$ cat config.mk
export PLATFORM = ihp-sg13g2
export DESIGN_NAME = i2c_arbiter
export DESIGN_NICKNAME = d
export VERILOG_FILES = /design/src/rtl/i2c_arb_pkg.sv /design/src/rtl/i2c_rr_pick.sv /design/src/rtl/i2c_arbiter.sv
export SDC_FILE = /design/constraint.sdc
export NUM_CORES = 1
export LEC_CHECK = 0
export BUFFER_PORTS_ARGS = -buffer_cell sg13g2_buf_2
export CAP_MARGIN = 5
export CORE_ASPECT_RATIO = 0.8
export CORE_UTILIZATION = 49
export CTS_CLUSTER_DIAMETER = 50
export DETAILED_ROUTE_END_ITERATION = 16
export PLACE_DENSITY = 0.93
export RECOVER_POWER = 25
export SETUP_SLACK_MARGIN = 0.05
export SYNTH_ARGS = -nofsm -noshare
export SYNTH_HDL_FRONTEND = slang
export SYNTH_SLANG_ARGS = --single-unit
$ cat constraint.sdc
create_clock -name clk -period 1.4 [get_ports clk]
set_input_delay 0.28 -clock clk [delete_from_list [all_inputs] [get_ports clk]]
set_output_delay 0.28 -clock clk [all_outputs]
set_load 0.01 [all_outputs]
$ cat src/rtl/i2c_arb_pkg.sv
// Shared types and widths for the i2c_arbiter slice: FSM state encoding and datapath widths.
package i2c_arb_pkg;

    localparam int unsigned ADDR_W = 7;
    localparam int unsigned DATA_W = 8;
    localparam int unsigned TMO_W  = 16;

    typedef enum logic [2:0] {
        StIdle   = 3'd0,
        StLoad   = 3'd1,
        StStrt   = 3'd2,
        StWaitLo = 3'd3,
        StWaitHi = 3'd4,
        StDone   = 3'd5
    } arb_state_e;

    // Width of a requester index; never zero so single-bit vectors stay legal.
    function automatic int unsigned idx_width(input int unsigned n);
        return (n > 1) ? $clog2(n) : 1;
    endfunction

endpackage

$ cat src/rtl/i2c_rr_pick.sv
// Combinational round-robin picker: first set request at or after the pointer, wrapping.
module i2c_rr_pick #(
    parameter int unsigned NREQ = 4,
    parameter int unsigned IDXW = 2
) (
    input  logic [NREQ-1:0] req,
    input  logic [IDXW-1:0] pointer,
    output logic [NREQ-1:0] winner,
    output logic [IDXW-1:0] index,
    output logic            valid
);

    int pos;

    always_comb begin
        winner = '0;
        index  = '0;
        valid  = 1'b0;
        pos    = 0;
        for (int unsigned i = 0; i < NREQ; i++) begin
            pos = int'(pointer) + int'(i);
            if (pos >= int'(NREQ)) begin
                pos = pos - int'(NREQ);
            end
            if (!valid && req[pos]) begin
                valid = 1'b1;
                index = IDXW'(pos);
            end
        end
        if (valid) begin
            winner[index] = 1'b1;
        end
    end

endmodule

$ cat src/rtl/i2c_arbiter.sv
// Round-robin arbiter sharing one i2c_master among NREQ single-byte write requesters.
// Define ARB_TIMEOUT_EN to add a per-transaction watchdog that aborts and resets the master.
module i2c_arbiter
    import i2c_arb_pkg::*;
#(
    parameter int unsigned NREQ    = 4,
    parameter int unsigned TIMEOUT = 65535
) (
    input  logic                     clk,
    input  logic                     reset,
    input  logic [NREQ-1:0]          req,
    input  logic [ADDR_W*NREQ-1:0]   req_addr,
    input  logic [DATA_W*NREQ-1:0]   req_data,
    output logic [NREQ-1:0]          grant,
    output logic [NREQ-1:0]          done,
    output logic [NREQ-1:0]          err,
    output logic                     busy,
    output logic [ADDR_W-1:0]        m_addr,
    output logic [DATA_W-1:0]        m_data,
    output logic                     m_start,
    input  logic                     m_ready,
    input  logic                     m_ack_fail,
    output logic                     m_reset
);

    localparam int unsigned IDXW = idx_width(NREQ);

    if (NREQ < 2 || NREQ > 8 || TIMEOUT == 0 || TIMEOUT > 65535) begin : g_param_check
        $error("i2c_arbiter: NREQ or TIMEOUT out of range");
    end

    arb_state_e        state_q, state_d;
    logic [IDXW-1:0]   ptr_q, ptr_d;
    logic [IDXW-1:0]   win_q, win_d;
    logic [NREQ-1:0]   grant_q, grant_d;
    logic [NREQ-1:0]   done_q, done_d;
    logic [NREQ-1:0]   err_q, err_d;
    logic              busy_q, busy_d;
    logic [ADDR_W-1:0] m_addr_q, m_addr_d;
    logic [DATA_W-1:0] m_data_q, m_data_d;
    logic              m_start_q, m_start_d;
    logic              m_reset_d;

    logic [NREQ-1:0]   pick_onehot;
    logic [IDXW-1:0]   pick_idx;
    logic              pick_valid;

    i2c_rr_pick #(
        .NREQ (NREQ),
        .IDXW (IDXW)
    ) u_pick (
        .req     (req),
        .pointer (ptr_q),
        .winner  (pick_onehot),
        .index   (pick_idx),
        .valid   (pick_valid)
    );

`ifdef ARB_TIMEOUT_EN
    localparam logic [TMO_W-1:0] TMO_LAST = TMO_W'(TIMEOUT - 1);
    logic [TMO_W-1:0] tmo_q, tmo_d;
    logic             m_reset_q;
`endif

    always_comb begin
        state_d   = state_q;
        ptr_d     = ptr_q;
        win_d     = win_q;
        grant_d   = grant_q;
        done_d    = '0;
        err_d     = '0;
        m_addr_d  = m_addr_q;
        m_data_d  = m_data_q;
        m_start_d = 1'b1;
        m_reset_d = 1'b1;
`ifdef ARB_TIMEOUT_EN
        tmo_d     = tmo_q;
`endif

        unique case (state_q)
            StIdle: begin
                // Winner's slices are captured here so m_addr/m_data are valid during LOAD.
                if (pick_valid && m_ready) begin
                    state_d  = StLoad;
                    win_d    = pick_idx;
                    grant_d  = pick_onehot;
                    m_addr_d = req_addr[int'(pick_idx)*ADDR_W +: ADDR_W];
                    m_data_d = req_data[int'(pick_idx)*DATA_W +: DATA_W];
                end
            end
            StLoad: begin
                state_d   = StStrt;
                m_start_d = 1'b0;
            end
            StStrt: begin
                state_d = StWaitLo;
            end
            StWaitLo: begin
                if (!m_ready) begin
                    state_d = StWaitHi;
                end
            end
            StWaitHi: begin
                if (m_ready) begin
                    state_d       = StDone;
                    done_d[win_q] = 1'b1;
                    err_d[win_q]  = m_ack_fail;
                end
            end
            StDone: begin
                state_d = StIdle;
                grant_d = '0;
                ptr_d   = (win_q == IDXW'(NREQ - 1)) ? '0 : win_q + 1'b1;
            end
            default: begin
                state_d = StIdle;
                grant_d = '0;
            end
        endcase

`ifdef ARB_TIMEOUT_EN
        if (state_q == StLoad) begin
            tmo_d = '0;
        end else if (state_q == StWaitLo || state_q == StWaitHi) begin
            tmo_d = tmo_q + 1'b1;
            // A normal completion in the same cycle wins over the watchdog.
            if (tmo_q == TMO_LAST && state_d != StDone) begin
                state_d       = StDone;
                done_d        = '0;
                err_d         = '0;
                done_d[win_q] = 1'b1;
                err_d[win_q]  = 1'b1;
                m_reset_d     = 1'b0;
            end
        end
`endif

        busy_d = (state_d != StIdle);
    end

    always_ff @(posedge clk) begin
        if (!reset) begin
            state_q   <= StIdle;
            ptr_q     <= '0;
            win_q     <= '0;
            grant_q   <= '0;
            done_q    <= '0;
            err_q     <= '0;
            busy_q    <= 1'b0;
            m_addr_q  <= '0;
            m_data_q  <= '0;
            m_start_q <= 1'b1;
        end else begin
            state_q   <= state_d;
            ptr_q     <= ptr_d;
            win_q     <= win_d;
            grant_q   <= grant_d;
            done_q    <= done_d;
            err_q     <= err_d;
            busy_q    <= busy_d;
            m_addr_q  <= m_addr_d;
            m_data_q  <= m_data_d;
            m_start_q <= m_start_d;
        end
    end

`ifdef ARB_TIMEOUT_EN
    always_ff @(posedge clk) begin
        if (!reset) begin
            tmo_q     <= '0;
            m_reset_q <= 1'b1;
        end else begin
            tmo_q     <= tmo_d;
            m_reset_q <= m_reset_d;
        end
    end

    assign m_reset = m_reset_q;
`else
    logic unused_m_reset_d;
    assign unused_m_reset_d = m_reset_d;
    assign m_reset          = 1'b1;
`endif

    assign grant   = grant_q;
    assign done    = done_q;
    assign err     = err_q;
    assign busy    = busy_q;
    assign m_addr  = m_addr_q;
    assign m_data  = m_data_q;
    assign m_start = m_start_q;

endmodule
Word-level counts from Yosys, hierarchy flattened. Index checks and enable logic that the tools add are counted.

Add/subtract/negate cells: 8. Multiply operators: 1. Order comparisons: 12. Eq/ne operators: 7. Shifts and indexed selects: 2. Mux-type cells: 37. Bitwise logic cells: 2. Reduce and logical (&&, ||, !) cells: 15.

Operators with widths (number): $lt 32x4->1 const B (4); $mux 32 (4); $ge 32x4->1 const B (3); $sub 32x4->32 const B (3); $shiftx 32x6->8 (1); $shiftx 28x6->7 (1); $mux 1 (15); $pmux 3 s5 (1); $mux 2 (5); $mux 3 (3); $bmux 1 s2 (4); $mux 4 (2); $pmux 4 s2 (1); $add 2x2->3 const B (2); $eq 3x2->1 const B (2); $eq 3x3->1 const B (2); $logic_and 1x1->1 (6); $lt 2x3->1 const B (2); $mul 2x3->5 const B (1); $and 4x4->4 (1); $demux 1 s2 (2); $ge 2x1->1 const B (2); $reduce_and 2->1 (2); $reduce_or 4->1 (1); other kinds (12) (14).

Register bits: 36. Input port bits: 68. Output and inout bits: 30. Word-level logic and storage cells: 94.

Logic depth before layout (Yosys ltp). Gate-level depths: netlist of run 1.

Depth in word-level cells: 22. Depth in mapped cells: 8. Mapped depth without buffers: 5.

Hierarchy. Synthesis of run 1 repeated with hierarchy kept, for this count alone.

Cells, all modules: 205. Area total of the unflattened synthesis: 3790.2 µm².

By module, submodules not included: i2c_arbiter (times used 1, cells an instance 170, area each 3476.4 µm², sequential area each 1763.6 µm²); i2c_rr_pick (times used 1, cells an instance 35, area each 313.9 µm², sequential area each 0.0 µm²).

Worst setup path after synthesis of run 1. No wires, ideal clock.

Path kind: input to register. Start: in req[2]. End: reg m_addr_q[0], in the netlist m_addr[0]. Setup time: 0.138 ns. Arrival time: 1.108 ns. Data required time: 1.262 ns. Slack: 0.154 ns. Stages on the path: 6. Buffers on the path: 1. Cells stage by stage: nor2b_1 -> nor2b_1 -> nor3_2 -> buf_1 -> mux2_1 -> a221oi_1.

Longest elaborated chain between the ends: 15. Elaborated cells on any way between the ends: 30. Those cells by class: mul (1); shift (1); mux (20); reduce/logical (8).

RTL lines: start: declaration (RTL line i2c_arbiter.sv:11) `input logic [NREQ-1:0] req,`; $bmux 1 s2 (RTL line i2c_rr_pick.sv:25) `if (!valid && req[pos]) begin`; $mux 1 (not written as such) (2 in series) (RTL line i2c_rr_pick.sv:25); $mux 1 (RTL line i2c_rr_pick.sv:25); $logic_not 1->1 (RTL line i2c_rr_pick.sv:25); $logic_and 1x1->1 (RTL line i2c_rr_pick.sv:25); $mux 1 (RTL line i2c_rr_pick.sv:25); $logic_not 1->1 (RTL line i2c_rr_pick.sv:25); $logic_and 1x1->1 (RTL line i2c_rr_pick.sv:25); $mux 1 (RTL line i2c_rr_pick.sv:25); $logic_not 1->1 (RTL line i2c_rr_pick.sv:25); $logic_and 1x1->1 (RTL line i2c_rr_pick.sv:25); $mux 2 or $mux 1 (tied branches) (RTL line i2c_rr_pick.sv:25); $mul 2x3->5 or $logic_and 1x1->1 (tied branches) (RTL line i2c_arbiter.sv:87, i2c_arbiter.sv:83); $shiftx 28x6->7 or $reduce_and 2->1 (tied branches); end signal: assignment (RTL line i2c_arbiter.sv:161) `m_addr_q <= m_addr_d;`; end: declaration (RTL line i2c_arbiter.sv:39) `logic [ADDR_W-1:0] m_addr_q, m_addr_d;`.

Parallel ways exist; a longest one is shown, timed or not. The select of a mux whose other input is x is not followed. A chain may end at the register's enable or synchronous reset.

Worst setup path after layout of run 1.
Start: reg ptr_q[1]. End: reg m_data_q[7], in the netlist m_data[7].

Longest elaborated chain between the ends: 17. Elaborated cells on any way between the ends: 44. Those cells by class: add/sub (7); order compare (4); shift (1); mux (24); reduce/logical (8).

RTL lines: start: declaration (RTL line i2c_arbiter.sv:33) `logic [IDXW-1:0] ptr_q, ptr_d;`; start signal: assignment (RTL line i2c_arbiter.sv:155) `ptr_q <= ptr_d;`; branches (longest 17 deep; another with $sub 32x4->32); end signal: assignment (RTL line i2c_arbiter.sv:162) `m_data_q <= m_data_d;`; end: declaration (RTL line i2c_arbiter.sv:40) `logic [DATA_W-1:0] m_data_q, m_data_d;`.

Several ways; the timed one is not identified. The select of a mux whose other input is x is not followed.

==> flow_summary.toml, run 1 <==
[status]
outcome = "finished, final reports clean"

[worst_setup_path]
cp_slowest_cell = "a221oi_1"
cpPeakStageDelay_ns = 0.27
r2r-end = "m_data[7]$_SDFFE_PN0P_"
cp.arrival_ns = 1.33
r2r_setup_slack_ns = 0.16
cp-start-kind = "register"
cp_top_family = "compound AO/OA/AOI/OAI gates"
cp-end-kind = "register"
crit_fanout = 7
critPathKind = "register to register"
cp_cell_sequence = "nand2_1 > a221oi_1 > o21ai_1 > buf_1 > a21oi_1 > a221oi_1"
cp_num_buf_inv = 1
worstPathRequired_ns = 1.49
r2r-start = "ptr_q[1]$_SDFFE_PN0P_"
worst_r2r_path_depth = 6
crit_top_cell = "a221oi_1"

[grt]
grt_max_degree = 9
antenna_found_initial = 0
grt-ovfl-total = 0
grt_use_metal4 = 0.00361
metal2_usage = 0.247
metal3_usage = 0.123
grt_pass1_vias = 2187
grt_pass1_wl_mm = 14.3
busiest_layer = "Metal2"
grt_usage = 0.0888

[min_path]
holdPathStages = 3
hold_path_class = "primary input to register"
min_to = "err[1]$_SDFF_PN0_"
hp-start = "m_ack_fail"

[logic_synthesis]
ys_ff_latch = 36
yosysSeqAreaShare = 0.481
yosys_warnings = 1
netlist_area_um2 = 3670
synthCells = 238
ys_types = 27
syn_area_per_cell_um2 = 15.4

[floorplan]
tap_cells = 0
ios = 98
die_x_um = 132
start_util = 0.503
die_h_um = 112
rows = 20
dieArea_um2 = 14800
core_um2 = 7290

[route]
wire_per_inst_um = 23.6
firstDrtPassIters = 4
antenna_left = 0
vias = 2085
drt-initial-drc-count = 147
wl_mm = 9.30
drc_errors = 0
vias_per_cell = 5.29

[clock_network]
htreeDepth = 3
ctsRootBufferMaster = "buf_4"
insertion_delay_ns = 0.22
cts_tree = "done"
cts.sinks = 36
path_clk_slew_ns = 0.04
cts_buffer_depth = 2
postCtsHoldBufs = 0
cts_made_buffers = 9

[sta]
period_share = 0.887
rsz0062_at_grt = "false"
finalCriticalPeriod_ns = 1.24
fin_hold_ws_ns = 0.230
worst_slew_pin_slew_ns = 0.286
relSlewSlack = 0.886
drv_fanout = 0
finalSetupTns_ns = 0
drv_slew = 0
hold_viol = 0
fmax_mhz = 805
clock_skew_ns = 0.00464
finalSetupViolations = 0

[layout]
fin_util = 0.690
num_antenna_cells = 0
drive_above_1_share = 0.254
syn_to_final_growth_pct = 37.2
nNetsFinal = 460

[power_and_ir_drop]
pwr-share-clk = 0.205
p_comb_frac = 0.155
leakage_nw = 166
intPower_mw = 1.89
p_sw_uw = 449
pwr-share-seq = 0.640
power.density_nw_per_um2 = 465
ir_drop_uv = 3350
swShare = 0.192

[place]
io_buffers = 96
hpwl_mm = 7.78
globalplace.congestion = 0.529

[run]
drv_cap = 0
state kept, by name, summed over array words and instances (netlist names):
register and count:
done 4, grant 4, state_q 3, ptr_q 2, win_q 2, m_data 8, err 4, m_addr 7
m_start 1, busy 1
cell usage after synthesis, drive strengths merged:
cell type / n / area share
a22oi: 1 / 0.0030
o21ai: 21 / 0.052
and2: 4 / 0.0099
dfrbpq: 36 / 0.48
nand3b: 1 / 0.0035
mux2: 14 / 0.069
buf: 14 / 0.033
inv: 34 / 0.050
nand4: 1 / 0.0030
a21oi: 26 / 0.064
or3: 1 / 0.0035
or2: 1 / 0.0025
nand2b: 21 / 0.052
nor2: 16 / 0.032
nor4: 3 / 0.012
nand2: 14 / 0.028
a221oi: 16 / 0.063
nand3: 4 / 0.0099
tiehi: 1 / 0.0020
xnor2: 1 / 0.0040
or4: 1 / 0.0040
nor2b: 4 / 0.0099
nor3: 3 / 0.0094
tightest hold or removal path: stages:
cell     delay (ns)
buf_2          0.06
nand2_1        0.05
nor2_1         0.03
logic make-up after synthesis:
family                 share of synthesized area
multiplexers                              0.0692
other                                    0.00198
flip-flops                                 0.481
buffers and inverters                     0.0831
XOR/XNOR                                 0.00396
AND/OR/NAND/NOR                            0.179
AO/OA/AOI/OAI                              0.182
area by class of cell:
type	instances	area, um2
inverters	34	185
flip-flops and latches	36	1770
multi-input cells	153	1600
tie cells	37	269
repair buffers	121	1060
fillers	375	2260
clock inverters	4	21.8
clock buffers	9	131
per-stage QoR:
step | setup slack (ns) | power (mW) | cell area, um2 | std cells
after floorplan | 0.154 | 1.70 | 3930 | 274
after global placement | 0.0468 | 1.85 | 4880 | 380
after detailed placement | 0.00871 | 1.87 | 4880 | 380
after CTS | 0.0991 | 2.35 | 5030 | 393
after global routing | 0.0126 | 2.44 | 5030 | 394
final | 0.158 | 2.34 | 5030 | 394
timing repair:
action	in CTS	in global routing
resized for setup	0	5
setup endpoints to repair	0	17
setup buffers	0	1
endpoints found under the hold margin	0	0
layout by cell type, fill, tap and decap left out, types with 11 or more instances in the layout:
cell type  synthesis  final
buf_1             10     35
a221oi_1          16     16
nand2b_1          21     21
tiehi              1     37
inv_1             34     38
nand2_1           14     14
dfrbpq_1          36     35
buf_4              2     11
o21ai_1           21     21
nor2_1            16     16
buf_2              2     83
mux2_1            14     14
a21oi_1           26     26
metal layers:
layer / vias up / wire length (um)
Metal3: 53 / 3500
Metal2: 919 / 5430
Metal1: 1113 / -
Metal5: - / 0
Metal4: 0 / 362
power by group through the flow:
stage / clock [mW] / sequential [mW] / combinational (mW)
after floorplan: 0 / 1.52 / 0.179
after global placement: 0 / 1.51 / 0.344
after detailed placement: 0 / 1.51 / 0.356
after CTS: 0.492 / 1.50 / 0.357
after global routing: 0.543 / 1.50 / 0.397
final: 0.479 / 1.50 / 0.362
worst max-delay path by stage:
stage,start,endpoint,slack [ns],cells past startpoint
2_1_floorplan,req[2],m_addr[0]$_SDFFE_PN0P_,0.15,6
3_3_place_gp,req[2],m_data[7]$_SDFFE_PN0P_,0.05,8
3_5_place_dp,req[3],m_data[7]$_SDFFE_PN0P_,0.009,8
4_1_cts,ptr_q[1]$_SDFFE_PN0P_,m_data[2]$_SDFFE_PN0P_,0.1,7
5_1_grt,ptr_q[1]$_SDFFE_PN0P_,m_addr[4]$_SDFFE_PN0P_,0.01,5
6_report,ptr_q[1]$_SDFFE_PN0P_,m_data[7]$_SDFFE_PN0P_,0.16,6
(Power assumes the default switching activity.)
==> inputs of run 2 (changes only) <==
==> constraint.sdc (replaced) <==
create_clock -name clk -period 1.4 [get_ports clk]
set_input_delay 0.28 -clock clk [delete_from_list [all_inputs] [get_ports clk]]
set_output_delay 0.28 -clock clk [all_outputs]
set_load 0.1 [all_outputs]
==> run 2 against run 1 <==
Clock skew down 0.00060 ns. Sequential power about the same. Non-clock buffer count unchanged. Fmax increased by 0.24%. Clock-buffer cell count did not move. Combinational power grew 53%.
==> flow_summary.toml, run 2 (same netlist as run 1, synthesis figures left out) <==
[worst_setup_path]
r2r-start = "ptr_q[1]$_SDFFE_PN0P_"
worst_r2r_path_depth = 6
critPathKind = "register to register"
r2r-end = "m_data[7]$_SDFFE_PN0P_"
crit_start = "ptr_q[1]$_SDFFE_PN0P_"
crit_fanout = 7
cp_cell_sequence = "nand2_1 > a221oi_1 > o21ai_1 > buf_1 > a21oi_1 > a221oi_1"
cp-start-kind = "register"
crit_top_cell = "a221oi_1"
crit_path_end = "m_data[7]$_SDFFE_PN0P_"
cp-end-kind = "register"
worstPathRequired_ns = 1.49
r2r_setup_slack_ns = 0.16
cpPeakStageDelay_ns = 0.26
cp_slowest_cell = "a221oi_1"
cp.arrival_ns = 1.33

[clock_network]
path_clk_slew_ns = 0.04
cts_tree = "done"
cts.sinks = 36
ctsRootBufferMaster = "buf_4"
cts_buffer_depth = 2
cts_made_buffers = 9
insertion_delay_ns = 0.22
htreeDepth = 3

[grt]
grt_use_metal4 = 0.00361
grt_usage = 0.0888
grt_pass1_vias = 2187
grt-ovfl-total = 0
metal2_usage = 0.247
busiest_layer = "Metal2"
antenna_found_initial = 0
grt_max_degree = 9
metal3_usage = 0.123
grt_pass1_wl_mm = 14.3

[layout]
largest_reg_flops = 8
final_common_cell = "buf_2"
num_antenna_cells = 0
drive_above_1_share = 0.259
nNetsFinal = 460
fin_util = 0.691
final_cell_mix = "buf_2 (85), inv_1 (38), tiehi (37)"
syn_to_final_growth_pct = 37.3

[run]
drv_cap = 0

[power_and_ir_drop]
power.density_nw_per_um2 = 503
pwr-share-clk = 0.190
p_sw_uw = 638
swShare = 0.252
pwr-share-seq = 0.592
leakage_nw = 166
p_comb_frac = 0.218
intPower_mw = 1.89
ir_drop_uv = 3480

[sta]
relSlewSlack = 0.830
finalCriticalPeriod_ns = 1.24
hold_viol = 0
finalSetupViolations = 0
fmax_mhz = 807
drv_slew = 0
finalSetupTns_ns = 0
rsz0062_at_grt = "false"
fin_hold_ws_ns = 0.228
clock_skew_ns = 0.00404
drv_fanout = 0
period_share = 0.885
worst_slew_pin_slew_ns = 0.425

[route]
wl_mm = 9.30
firstDrtPassIters = 4
drc_errors = 0
wire_per_inst_um = 23.6
wl_metal2_mm = 5.48
antenna_left = 0
wl_metal3_mm = 3.52
drt-initial-drc-count = 146
vias_per_cell = 5.27
vias = 2077
wl_metal4_um = 301

[floorplan]
tap_cells = 0
ios = 98
start_util = 0.503
die_x_um = 132
dieArea_um2 = 14800
die_h_um = 112
core_um2 = 7290
rows = 20

[place]
io_buffers = 96
hpwl_mm = 7.78
globalplace.congestion = 0.529

[min_path]
hp-start = "m_ack_fail"
hold_path_class = "primary input to register"

[status]
outcome = "finished, final reports clean"
-- run 2: how the worst min path moves through the flow --
stage,slack [ns],to,cells after the start
detailed placement,0.30,grant[3]$_SDFFE_PN0P_,2
global placement,0.29,grant[1]$_SDFFE_PN0P_,2
finish,0.23,err[1]$_SDFF_PN0_,3
floorplan,0.29,done[0]$_SDFF_PN0_,1
global route,0.21,err[1]$_SDFF_PN0_,3
CTS,0.22,err[1]$_SDFF_PN0_,3
-- run 2: worst max-delay path: cells and delay by family, from the launching register on --
family	cells	cell delay, ns
AND/OR/NAND/NOR	1	0.07
flip-flops	1	0.22
AO/OA/AOI/OAI	4	0.64
buffers and inverters	1	0.17
-- run 2: layout make-up --
cell class	instances	area, um2
clock inverter	4	21.8
multi-input combinational	153	1600
sequential	36	1770
clock buffer	9	131
inverter	34	185
tie	37	269
timing repair buffer	121	1060
fill	374	2260
-- run 2: routing by layer --
metal,up-vias,part of all wire
Metal2,914,0.59
Metal1,1113,-
Metal5,-,0
Metal4,0,0.032
Metal3,50,0.38
-- run 2: through the flow --
step | instance area (um2) | power (mW) | setup WS, ns | instances
CTS | 5030 | 2.54 | 0.0991 | 393
global route | 5040 | 2.63 | 0.0126 | 394
global placement | 4880 | 2.04 | 0.0468 | 380
detailed placement | 4880 | 2.06 | 0.00871 | 380
floorplan | 3930 | 1.89 | 0.154 | 274
finish | 5040 | 2.53 | 0.161 | 394
-- run 2: power groups by stage --
stage	Clock (mW)	Sequential [mW]	Combinational (mW)
5_1_grt	0.543	1.50	0.588
6_report	0.480	1.50	0.553
4_1_cts	0.492	1.50	0.547
3_3_place_gp	0	1.51	0.533
3_5_place_dp	0	1.51	0.545
2_1_floorplan	0	1.70	0.183
-- run 2: what timing repair did --
item / in CTS / in global routing
resized for setup: 0 / 5
setup endpoints to repair: 0 / 17
setup buffers: 0 / 1
hold buffers: 0 / 0
==> inputs of run 3 (changes only) <==
--- a/config.mk
+++ b/config.mk
@@ -8,10 +8,10 @@
 export BUFFER_PORTS_ARGS = -buffer_cell sg13g2_buf_2
 export CAP_MARGIN = 5
 export CORE_ASPECT_RATIO = 0.8
-export CORE_UTILIZATION = 49
+export CORE_UTILIZATION = 35
 export CTS_CLUSTER_DIAMETER = 50
 export DETAILED_ROUTE_END_ITERATION = 16
-export PLACE_DENSITY = 0.93
+export PLACE_DENSITY = 0.72
 export RECOVER_POWER = 25
 export SETUP_SLACK_MARGIN = 0.05
 export SYNTH_ARGS = -nofsm -noshare
==> run 3 against run 2 <==
Critical endpoint is now m_addr[4]$_SDFFE_PN0P_. Clock skew rose by 0.0033 ns. Combinational power rose by 2%. Via count fell by 2.6%. Highest routed layer is now Metal5. Clock-buffer cell count did not move. Final cell count rose by 1.0%. Largest power group unchanged. Fmax fell by 5.3%. Die area rose by 28%. Worst hold slack got worse by 0.0024 ns. Critical path depth rose by 1. Largest cell class unchanged.
==> flow_summary.toml, run 3 (same netlist as run 1, synthesis figures left out) <==
[clock_network]
cts_buffer_depth = 2
postCtsHoldBufs = 0
path_clk_slew_ns = 0.04
htreeDepth = 3
ctsRootBufferMaster = "buf_4"
insertion_delay_ns = 0.23
cts_made_buffers = 9
cts.sinks = 36
cts_tree = "done"

[worst_setup_path]
crit_fanout = 6
cpPeakStageDelay_ns = 0.22
worst_r2r_path_depth = 7
cp_num_buf_inv = 2
cp_cell_sequence = "nand2b_1 > a21oi_1 > nor3_2 > buf_8 > buf_1 > mux2_1 > a221oi_1"
cp-start-kind = "register"
worstSetupPathDepth = 7
cp_slowest_cell = "dfrbpq_2"
worstPathRequired_ns = 1.49
cp.arrival_ns = 1.39
cp_top_family = "simple AND/OR/NAND/NOR gates"
cp-end-kind = "register"
r2r_setup_slack_ns = 0.09
critPathKind = "register to register"

[route]
wl_metal3_mm = 3.95
wire_per_inst_um = 23.0
drc_errors = 0
wl_metal4_um = 244
wl_mm = 9.17
firstDrtPassIters = 4
vias_per_cell = 5.08
wl_metal2_mm = 4.97
drt-initial-drc-count = 96
antenna_left = 0
vias = 2022

[layout]
fin_area_um2 = 5090
largest_reg_flops = 8
final_common_cell = "buf_2"
multiInputGateArea_um2 = 1590
nNetsFinal = 464
syn_to_final_growth_pct = 38.7
register_area_um2 = 1770
drive_above_1_share = 0.264
fin_cells = 398
final_cell_mix = "buf_2 (89), inv_1 (38), tiehi (37)"
num_antenna_cells = 0
fill_cells = 590

[floorplan]
rows = 23
start_util = 0.371
tap_cells = 0
dieArea_um2 = 18900
die_h_um = 127
die_x_um = 149
core_um2 = 9890
ios = 98

[power_and_ir_drop]
power.density_nw_per_um2 = 499
leakage_nw = 326
finalPower_mw = 2.54
pwr-share-clk = 0.191
pwr-share-seq = 0.588
ir_drop_uv = 3830
swShare = 0.252
intPower_mw = 1.90
p_comb_frac = 0.221
p_sw_uw = 640

[place]
placed_area_um2 = 4920
io_buffers = 96
globalplace.congestion = 0.554
hpwl_mm = 7.53
place_inst = 381

[sta]
finalSetupViolations = 0
fmax_mhz = 765
hold_viol = 0
clock_skew_ns = 0.00732
drv_fanout = 0
worst_slew_pin_slew_ns = 0.428
period_share = 0.934
drv_slew = 0
fin_hold_ws_ns = 0.226
finalCriticalPeriod_ns = 1.31
rsz0062_at_grt = "true"
relSlewSlack = 0.829

[grt]
antenna_found_initial = 0
grt_max_degree = 9
grt_pass1_wl_mm = 13.8
grt-ovfl-total = 0
grt_pass1_vias = 2133
grt_usage = 0.0664

[min_path]
hold_path_class = "primary input to register"
holdPathStages = 3

[status]
outcome = "finished, final reports clean"

[run]
drv_cap = 0
[run 3: changes by cell type in the layout (fill, tap and decap cells not counted), sizes merged]
cell,change
buf,+4
[run 3: final timing paths]
path / startpoint / to
worst max-delay path: ptr_q[1]$_SDFFE_PN0P_ / m_addr[4]$_SDFFE_PN0P_
worst min-delay path: m_ack_fail / err[0]$_SDFF_PN0_
worst max register to register: ptr_q[1]$_SDFFE_PN0P_ / m_addr[4]$_SDFFE_PN0P_
worst min register to register: grant[3]$_SDFFE_PN0P_ / grant[3]$_SDFFE_PN0P_
[run 3: per-layer routing]
layer,vias up,track usage,share of wire
Metal5,-,0,0.00055
Metal4,2,0.00316,0.027
Metal3,35,0.106,0.43
Metal2,867,0.163,0.54
Metal1,1118,-,-
[run 3: layout make-up]
type / count / area share
Clock inverter: 4 / 0.00428
Timing Repair Buffer: 125 / 0.221
Clock buffer: 9 / 0.0257
Tie cell: 37 / 0.0528
Inverter: 34 / 0.0364
Sequential cell: 36 / 0.347
Multi-Input combinational cell: 153 / 0.313
[run 3: worst register-to-register path: stages, from the launching register on]
cell and delay [ns]:
dfrbpq_2 0.22, nand2b_1 0.08, a21oi_1 0.09, nor3_2 0.21, buf_8 0.14, buf_1 0.10, mux2_1 0.18, a221oi_1 0.14
[run 3: what timing repair did]
action / 4_1_cts / 5_1_grt
pin swaps: 1 / 3
endpoints found under the setup margin: 3 / 12
resized for setup: 0 / 4
cloned: 0 / 0
setup buffers: 0 / 4
[run 3: stage by stage]
stage,worst slack (ns),util,setup TNS [ns]
finish,0.0922,0.515,0
detailed placement,-0.0394,0.497,-0.106
global route,0.0396,0.515,0
global placement,0.0154,0.497,0
CTS,0.0684,0.512,0
floorplan,0.154,-,0
[run 3: power groups by stage]
stage | sequential, mW | combinational (mW) | clock [mW]
global route | 1.50 | 0.604 | 0.547
detailed placement | 1.51 | 0.556 | 0
global placement | 1.51 | 0.551 | 0
CTS | 1.49 | 0.558 | 0.501
finish | 1.49 | 0.562 | 0.486
floorplan | 1.70 | 0.183 | 0
